File: src/rtl/nes_pkg.sv
// rtl/nes_pkg.sv - shared types and button bit positions for the NES pad reader.
package nes_pkg;

    typedef enum logic [2:0] {
        IDLE   = 3'd0,
        LATCH  = 3'd1,
        CLK_HI = 3'd2,
        CLK_LO = 3'd3,
        DONE   = 3'd4
    } nes_state_t;

    localparam int BTN_A    = 0;
    localparam int BTN_B    = 1;
    localparam int BTN_SEL  = 2;
    localparam int BTN_STRT = 3;
    localparam int BTN_UP   = 4;
    localparam int BTN_DN   = 5;
    localparam int BTN_L    = 6;
    localparam int BTN_R    = 7;

    typedef logic [7:0] nes_buttons_t;

endpackage

File: src/rtl/nes_sync2.sv
// rtl/nes_sync2.sv - two-flop synchronizer; resets to 1, the idle level of the pad data line.
module nes_sync2 (
    input  logic clk,
    input  logic reset,
    input  logic d,
    output logic q
);

    logic meta;

    always_ff @(posedge clk or negedge reset) begin
        if (!reset) begin
            meta <= 1'b1;
            q    <= 1'b1;
        end else begin
            meta <= d;
            q    <= meta;
        end
    end

endmodule

File: src/rtl/nes_pad_reader.sv
// rtl/nes_pad_reader.sv - polls a serial NES pad and presents an active-high button word.
// Optional NES_PRESS_EDGE_EN adds a per-button press pulse output coincident with valid.
module nes_pad_reader
    import nes_pkg::*;
#(
    parameter int LATCH_CYC = 600,
    parameter int HALF_CYC  = 150,
    parameter int POLL_CYC  = 833333
) (
    input  logic         clk,
    input  logic         reset,
    input  logic         en,
    input  logic         sdata,
    output logic         srl,
    output logic         sclk,
    output nes_buttons_t buttons,
`ifdef NES_PRESS_EDGE_EN
    output nes_buttons_t pressed,
`endif
    output logic         valid
);

    localparam int PH_MAX = (LATCH_CYC > HALF_CYC) ? LATCH_CYC : HALF_CYC;
    localparam int PH_W   = $clog2(PH_MAX);
    localparam int POLL_W = $clog2(POLL_CYC);

    localparam logic [PH_W-1:0]   LATCH_LAST = PH_W'(LATCH_CYC - 1);
    localparam logic [PH_W-1:0]   HALF_LAST  = PH_W'(HALF_CYC - 1);
    localparam logic [POLL_W-1:0] POLL_LAST  = POLL_W'(POLL_CYC - 1);

    nes_state_t        state;
    logic [PH_W-1:0]   phase_cnt;
    logic [POLL_W-1:0] poll_cnt;
    logic [2:0]        bit_idx;
    nes_buttons_t      shift_reg;
    logic              sdata_sync;
    nes_buttons_t      final_word;

    nes_sync2 u_sync (
        .clk   (clk),
        .reset (reset),
        .d     (sdata),
        .q     (sdata_sync)
    );

    // Bit 7 arrives on the last CLK_LO cycle, so the full word is assembled here.
    assign final_word = {sdata_sync, shift_reg[6:0]};

    always_ff @(posedge clk or negedge reset) begin
        if (!reset) begin
            state     <= IDLE;
            phase_cnt <= '0;
            poll_cnt  <= '0;
            bit_idx   <= '0;
            shift_reg <= '0;
            srl       <= 1'b0;
            sclk      <= 1'b0;
            buttons   <= '0;
            valid     <= 1'b0;
`ifdef NES_PRESS_EDGE_EN
            pressed   <= '0;
`endif
        end else begin
            valid   <= 1'b0;
`ifdef NES_PRESS_EDGE_EN
            pressed <= '0;
`endif
            case (state)
                IDLE: begin
                    if (en) begin
                        if (poll_cnt == POLL_LAST) begin
                            poll_cnt  <= '0;
                            phase_cnt <= '0;
                            srl       <= 1'b1;
                            state     <= LATCH;
                        end else begin
                            poll_cnt <= poll_cnt + 1'b1;
                        end
                    end
                end
                LATCH: begin
                    if (phase_cnt == LATCH_LAST) begin
                        shift_reg[0] <= sdata_sync;
                        bit_idx      <= 3'd1;
                        phase_cnt    <= '0;
                        srl          <= 1'b0;
                        sclk         <= 1'b1;
                        state        <= CLK_HI;
                    end else begin
                        phase_cnt <= phase_cnt + 1'b1;
                    end
                end
                CLK_HI: begin
                    if (phase_cnt == HALF_LAST) begin
                        phase_cnt <= '0;
                        sclk      <= 1'b0;
                        state     <= CLK_LO;
                    end else begin
                        phase_cnt <= phase_cnt + 1'b1;
                    end
                end
                CLK_LO: begin
                    if (phase_cnt == HALF_LAST) begin
                        phase_cnt          <= '0;
                        shift_reg[bit_idx] <= sdata_sync;
                        if (bit_idx == 3'd7) begin
                            // Outputs are registered on entry so valid is high exactly during DONE.
                            buttons <= ~final_word;
                            valid   <= 1'b1;
`ifdef NES_PRESS_EDGE_EN
                            pressed <= ~final_word & ~buttons;
`endif
                            state   <= DONE;
                        end else begin
                            bit_idx <= bit_idx + 3'd1;
                            sclk    <= 1'b1;
                            state   <= CLK_HI;
                        end
                    end else begin
                        phase_cnt <= phase_cnt + 1'b1;
                    end
                end
                DONE: begin
                    state <= IDLE;
                end
                default: begin
                    state <= IDLE;
                end
            endcase
        end
    end

endmodule
File: config.mk
export PLATFORM = asap7
export DESIGN_NAME = nes_pad_reader
export DESIGN_NICKNAME = d
export VERILOG_FILES = /design/src/rtl/nes_pkg.sv /design/src/rtl/nes_sync2.sv /design/src/rtl/nes_pad_reader.sv
export SDC_FILE = /design/constraint.sdc
export NUM_CORES = 1
export LEC_CHECK = 0
export BUFFER_PORTS_ARGS = -buffer_cell BUFx3_ASAP7_75t_R
export CORE_MARGIN = 1
export CORE_UTILIZATION = 66
export CORNER = BC
export DETAILED_ROUTE_END_ITERATION = 12
export PLACE_DENSITY_LB_ADDON = 0.3
export RECOVER_POWER = 50
export SLEW_MARGIN = 20
export SYNTH_ARGS = -nofsm -noshare
export SYNTH_HDL_FRONTEND = slang
export SYNTH_HIERARCHICAL = 1
export SYNTH_MINIMUM_KEEP_SIZE = 0
export SYNTH_SLANG_ARGS = --single-unit
export TNS_END_PERCENT = 30
File: constraint.sdc
# times in ps, capacitances in fF
create_clock -name clk -period 540 [get_ports clk]
set_input_delay 108 -clock clk [delete_from_list [all_inputs] [get_ports clk]]
set_output_delay 108 -clock clk [all_outputs]
set_load 10 [all_outputs]
==> results.md, run 1 <==
- Status: finished, final reports clean
- TritonCTS clock tree: built
- Main synth FF type: DFFASRHQNx1
- Syn Inst Count: 316
- Place WS: 256 ps
- Syn_area_per_cell: 0.149 um2
- Xor and xnor area share after synthesis: 0.0374
- FILL cells: 383
- Largest net degree at the start of global routing: 57
- Yosys reg bits: 56
- Core area: 70.5 um2
- Dominant delay contributor by cell family on the critical path: compound AO/OA/AOI/OAI gates
- Drt total wl: 742 um
- DRT antenna net count: 0
- CP required: 570 ps
- Gr usage total: 0.0854
- Drt wl/cell: 1.69 um
- Post-layout util: 0.730
- Fin Setup TNS: 0 ps
- CTS Buf Count: 5
- Fin. Hold Viols: 0
- Initial DRC count: 83
- DRT Pass-1 Iters: 4
- Resize count post-CTS: 0
- Worst setup margin: 278 ps
- CP Launch Type: flip-flop
- Root Buffer: BUFx2
- Highest metal used: M5
- Sequential area share after synthesis: 0.450
- Clock Latency Late Sink: 45 ps
- Async SR Flop Fraction: 1.00
- Die ar.: 109 um2
- Final Max Slew Viols: 0
- PD cells: 3980 nW/um2
- Rows: 31
- M4 WL post-DR: 64 um
- Total gr overflow: 0
- Sink Count: 56
- Post-synthesis compound-gate area fraction: 0.174
- Setup crit end kind: flip-flop
- Post-CTS Setup Bufs: 0
- Die W: 10.5 um
- RSZ-0062 raised after global routing: no
- Largest family of logic cells by synthesized area: simple AND/OR/NAND/NOR gates
- Htree depth: 2
- Share of post-route cells with drive strength above 1: 0.287
- Slowest CP cell: DFFASRHQNx1
- Biggest register: poll_cnt
- CP Cell Sequence: OR4x1 > OR5x1 > OA31x2 > AOI211x1 > AO211x2
- Area of the mapped netlist: 47.1 um2
- Clock buffer depth: 2
- M2 wire length: 259 um
- Max reg flops: 20
- Post-synthesis simple-gate area fraction: 0.261
- Distinct cells, synth: 39
- Critical Path Max Stage Delay: 69 ps
- Nets: 379
- Post-synthesis adder-cell area fraction: 0
- Die Ht: 10.5 um
- Worst rel slew slack: 0.356
- Vias/cell: 7.00
- DP HPWL: 542 um
- Clock transition at path regs: 37 ps
- PortBufs: 14
- DRC Markers: 0
- Ant diodes: 0
- Vias in the first global route: 2744
- Max Clock Skew: 5.55 ps
- Static Leakage: 0.0259 uW
- Max-capacitance violation count: 0
- Crit path buf inv count: 0
- Achievable Freq: 3820 MHz
- Worst-margin pin slew: 206 ps
- Gpl congestion: 0.579
- Final worst-path cycle share: 0.485
- Overall Power: 205 uW
- Worst hold path class: reg -> reg
- Synthesis-to-finish area growth: 9.12%
- Crit path DAT: 292 ps
- CTS Hold Buffers Added: 0
- Min cycle time layout: 262 ps
- Initial Util: 0.669
- YS warnings: 33
- Biggest regs: poll_cnt: 20 flops, phase_cnt: 10 flops, buttons: 8 flops
- I/O pin count: 15
- Final setup violation count: 0
- First-pass GRT wire length: 1.25 mm
- M3 wire length: 408 um
- Commonest non-fill, non-tap cells in the layout: DFFASRHQNx1 (56), TIEHIx1 (56), INVx1 (35)
- CP Class: reg -> reg
- Worst-path maximum fanout: 12
- Via count: 3068
- Worst VDD drop: 0.00147 V
==> stage by stage <==
stage               hold WS (ps)  std cells  instance area, um2
floorplan                   34.3        370                49.5
global placement            34.5        430                50.7
detailed placement          35.0        430                50.7
CTS                         36.1        438                51.5
global route                36.6        438                51.4
finish                      35.5        438                51.4
==> where the power goes <==
part | switching, uW | internal (uW)
logic | 10.2 | 5.74
registers | 4.21 | 105
clock network | 51.7 | 28.0
==> final cells by class <==
class                           instances  area (um2)  area share
Multi-Input combinational cell        204        22.3       0.433
Sequential cell                        56        21.2       0.413
Tie cell                               56        2.45      0.0476
Tap cell                               62        1.81      0.0351
Inverter                               38        1.74      0.0337
Timing Repair Buffer                   14        1.20      0.0232
Clock buffer                            6       0.598      0.0116
Clock inverter                          2       0.160     0.00312
==> layer usage <==
layer / global-route usage / up-vias
M7: 0 / -
M5: 0.0157 / 0
M6: 0 / 0
M1: - / 1165
M4: 0.0180 / 17
M3: 0.191 / 175
M2: 0.189 / 1711
==> Yosys cell counts, types with 3 or more instances <==
| library cell | instances | area, um2 |
|---|---|---|
| DFFASRHQNx1 | 56 | 21.2 |
| INVx1 | 35 | 1.53 |
| NAND2x1 | 22 | 1.92 |
| AND3x1 | 18 | 1.57 |
| OR2x2 | 17 | 1.49 |
| OA21x2 | 16 | 1.63 |
| AND2x2 | 14 | 1.22 |
| OR4x1 | 13 | 1.33 |
| OR3x1 | 12 | 1.05 |
| AOI21x1 | 10 | 1.17 |
| NOR2x1 | 9 | 0.787 |
| OR5x1 | 9 | 1.05 |
| OA211x2 | 8 | 0.933 |
| BUFx6f | 7 | 1.02 |
| OAI21x1 | 7 | 0.816 |
| XOR2x2 | 7 | 1.12 |
| AO221x2 | 6 | 0.962 |
| AO21x1 | 5 | 0.437 |
| AND4x1 | 4 | 0.408 |
| BUFx3 | 4 | 0.350 |
| XNOR2x2 | 4 | 0.642 |
| AO221x1 | 3 | 0.437 |
| BUFx2 | 3 | 0.219 |
| NOR3x1 | 3 | 0.481 |
| OA31x2 | 3 | 0.656 |
==> path summary, 6_finish.rpt <==
check	start	end	slack (ps)	cells after the start
max	poll_cnt[10]	phase_cnt[2]	278	5
min	u_sync/meta	u_sync/q	36	1
max reg2reg	poll_cnt[10]	phase_cnt[2]	278	5
min reg2reg	u_sync/meta	u_sync/q	36	1
max in group asynchronous	reset	u_sync/q	371	1
min in group asynchronous	reset	poll_cnt[3]	88	1
==> logic make-up after synthesis <==
logic type	Yosys count
compound gates	65
xor+xnor	11
buf+inv	54
flops	56
other cells	2
simple gates	128
Note: power is estimated with default switching activity, not from simulation.
==> run 2: changes to the inputs <==
--- a/config.mk
+++ b/config.mk
@@ -5,9 +5,10 @@
 export SDC_FILE = /design/constraint.sdc
 export NUM_CORES = 1
 export LEC_CHECK = 0
+export ABC_AREA = 1
 export BUFFER_PORTS_ARGS = -buffer_cell BUFx3_ASAP7_75t_R
 export CORE_MARGIN = 1
-export CORE_UTILIZATION = 66
+export CORE_UTILIZATION = 56
 export CORNER = BC
 export DETAILED_ROUTE_END_ITERATION = 12
 export PLACE_DENSITY_LB_ADDON = 0.3
==> constraint.sdc (replaced) <==
# times in ps, capacitances in fF
create_clock -name clk -period 215 [get_ports clk]
set_input_delay 43 -clock clk [delete_from_list [all_inputs] [get_ports clk]]
set_output_delay 43 -clock clk [all_outputs]
set_load 10 [all_outputs]
==> run 2 against run 1 <==
- flip-flop and latch count unchanged
- die area up 36%
- worst setup slack worse by 270 ps
- first-iteration DRC count down 30%
- via count up 18%
- critical endpoint is now phase_cnt[8]
- largest cell class unchanged
==> results.md, run 2 <==
- Root Buffer: BUFx2
- PortBufs: 14
- Main synth FF type: DFFASRHQNx1
- Worst-margin pin slew: 150 ps
- Final worst-path cycle share: 0.960
- Cell taking the most area after synthesis: DFFASRHQNx1
- Initial DRC count: 58
- Async SR Flop Fraction: 1.00
- Sequential area share after synthesis: 0.365
- DRC Markers: 0
- Count leader, synth: INVx1
- First-pass GRT wire length: 1.54 mm
- Htree depth: 2
- Static Leakage: 0.0368 uW
- Post-synthesis simple-gate area fraction: 0.341
- Ant diodes: 0
- PD cells: 7450 nW/um2
- Synth area leaders: DFFASRHQNx1 (37%), OAI21x1 (9.0%), NOR2x1 (7.8%)
- Min cycle time layout: 206 ps
- Biggest register: poll_cnt
- Final setup violation count: 0
- Most frequent cells after synthesis: INVx1 (59), DFFASRHQNx1 (56), NOR2x1 (52), NAND2x1 (49), OAI21x1 (45)
- I/O pin count: 15
- Worst-path maximum fanout: 10
- Hold slack: 4.31 ps
- CP Class: reg -> reg
- Nets: 527
- Vias in the first global route: 3395
- Syn Inst Count: 434
- DRT antenna net count: 0
- CTS Buf Count: 5
- Post-synthesis adder-cell area fraction: 0
- Share of post-route cells with drive strength above 1: 0.252
- Max Clock Skew: 6.94 ps
- Die W: 12.2 um
- Gpl congestion: 0.529
- Biggest regs: poll_cnt: 20 flops, phase_cnt: 10 flops, buttons: 8 flops
- Gr usage total: 0.0781
- Largest family of logic cells by synthesized area: simple AND/OR/NAND/NOR gates
- Clock buffer depth: 2
- Core area: 101 um2
- TritonCTS clock tree: built
- Post-layout util: 0.645
- Sink Count: 56
- Worst hold path class: in -> reg
- CP required: 246 ps
- Area of the mapped netlist: 58.1 um2
- Syn_area_per_cell: 0.134 um2
- Xor and xnor area share after synthesis: 0.0361
- Die Ht: 12.2 um
- Vias/cell: 6.04
- Synthesis-to-finish area growth: 12.5%
- Top cell type's share of synthesized area: 0.365
- DRT Pass-1 Iters: 2
- Initial Util: 0.573
- Max-capacitance violation count: 0
- Post-synthesis compound-gate area fraction: 0.167
- Achievable Freq: 4840 MHz
- Commonest non-fill, non-tap cell in the layout: INVx1
- Status: finished, final reports clean
- Worst rel slew slack: 0.533
- RSZ-0062 raised after global routing: no
- Rows: 37
- Total gr overflow: 0
- Distinct cells, synth: 35
- Worst VDD drop: 0.00495 V
- Max reg flops: 20
- Drt total wl: 905 um
- Commonest non-fill, non-tap cells in the layout: INVx1 (59), DFFASRHQNx1 (56), TIEHIx1 (56)
- Final Max Slew Viols: 0
- Drt wl/cell: 1.51 um
- Die ar.: 149 um2
- DP HPWL: 730 um
- Resize count post-CTS: 0
- Clock Latency Late Sink: 46 ps
- FILL cells: 539
- Largest net degree at the start of global routing: 43
- CP Launch Type: flip-flop
- Clock transition at path regs: 41 ps
- Fin Setup TNS: 0 ps
- Crit path DAT: 237 ps
- YS warnings: 33
- Yosys reg bits: 56
- Setup crit end kind: flip-flop
- Fin. Hold Viols: 0
- Via count: 3610
run 2: logic make-up after synthesis:
family                 after synthesis
AND/OR/NAND/NOR                    191
XOR/XNOR                            13
AO/OA/AOI/OAI                       85
flip-flops                          56
other                                2
buffers and inverters               87
run 2: critical path, cell delays in order (launching register included):
cell,delay (ps)
DFFASRHQNx1,63
NAND2x1,23
NOR3x1,17
NAND2x1,13
NOR2x1,15
AOI21x1,11
BUFx3,24
OAI21x1,12
OAI21x1,8
run 2: final cells by class:
class	count	area, um2	share of cell area
tie cells	56	2.45	0.0374
clock buffers	6	0.598	0.00914
inverters	71	3.37	0.0515
clock inverters	2	0.204	0.00312
repair buffers	44	3.78	0.0577
well taps	74	2.16	0.0330
flip-flops and latches	56	21.2	0.325
multi-input cells	289	31.6	0.484
run 2: final timing paths:
check                            start           end  slack (ps)  depth (start not counted)
min in group asynchronous        reset   poll_cnt[6]          22                          2
setup / recovery           poll_cnt[6]  phase_cnt[8]           9                          8
hold / removal                   sdata   u_sync/meta           4                          2
setup reg to reg           poll_cnt[6]  phase_cnt[8]           9                          8
hold reg to reg            u_sync/meta      u_sync/q          36                          1
max in group asynchronous        reset  phase_cnt[1]         111                          3
run 2: repair_timing:
action	in CTS	in global routing
hold buffers	1	1
setup endpoints to repair	0	10
setup buffers	0	4
endpoints found under the hold margin	1	1
run 2: through the flow:
stage	instances	power, uW	worst slack [ps]	cell area (um2)
after floorplan	488	275	20.6	60.5
after global placement	584	285	17.9	64.2
after detailed placement	584	285	14.2	64.2
after CTS	593	490	6.23	65.0
after global routing	598	503	0.811	65.4
final	598	487	8.51	65.4
run 2: layer usage:
metal,GRT usage,wire [um],vias up
M7,0,0,-
M6,0,0,0
M5,0.0149,11,0
M4,0.0152,47,13
M3,0.177,508,101
M2,0.170,338,2021
M1,-,-,1475
run 2: power by group:
group / total (uW) / internal, uW / leakage [uW] / switching (uW)
sequential: 251 / 250 / 0.00610 / 1.19
clock: 207 / 73.3 / 0.000609 / 134
combinational: 28.9 / 5.50 / 0.0301 / 23.4
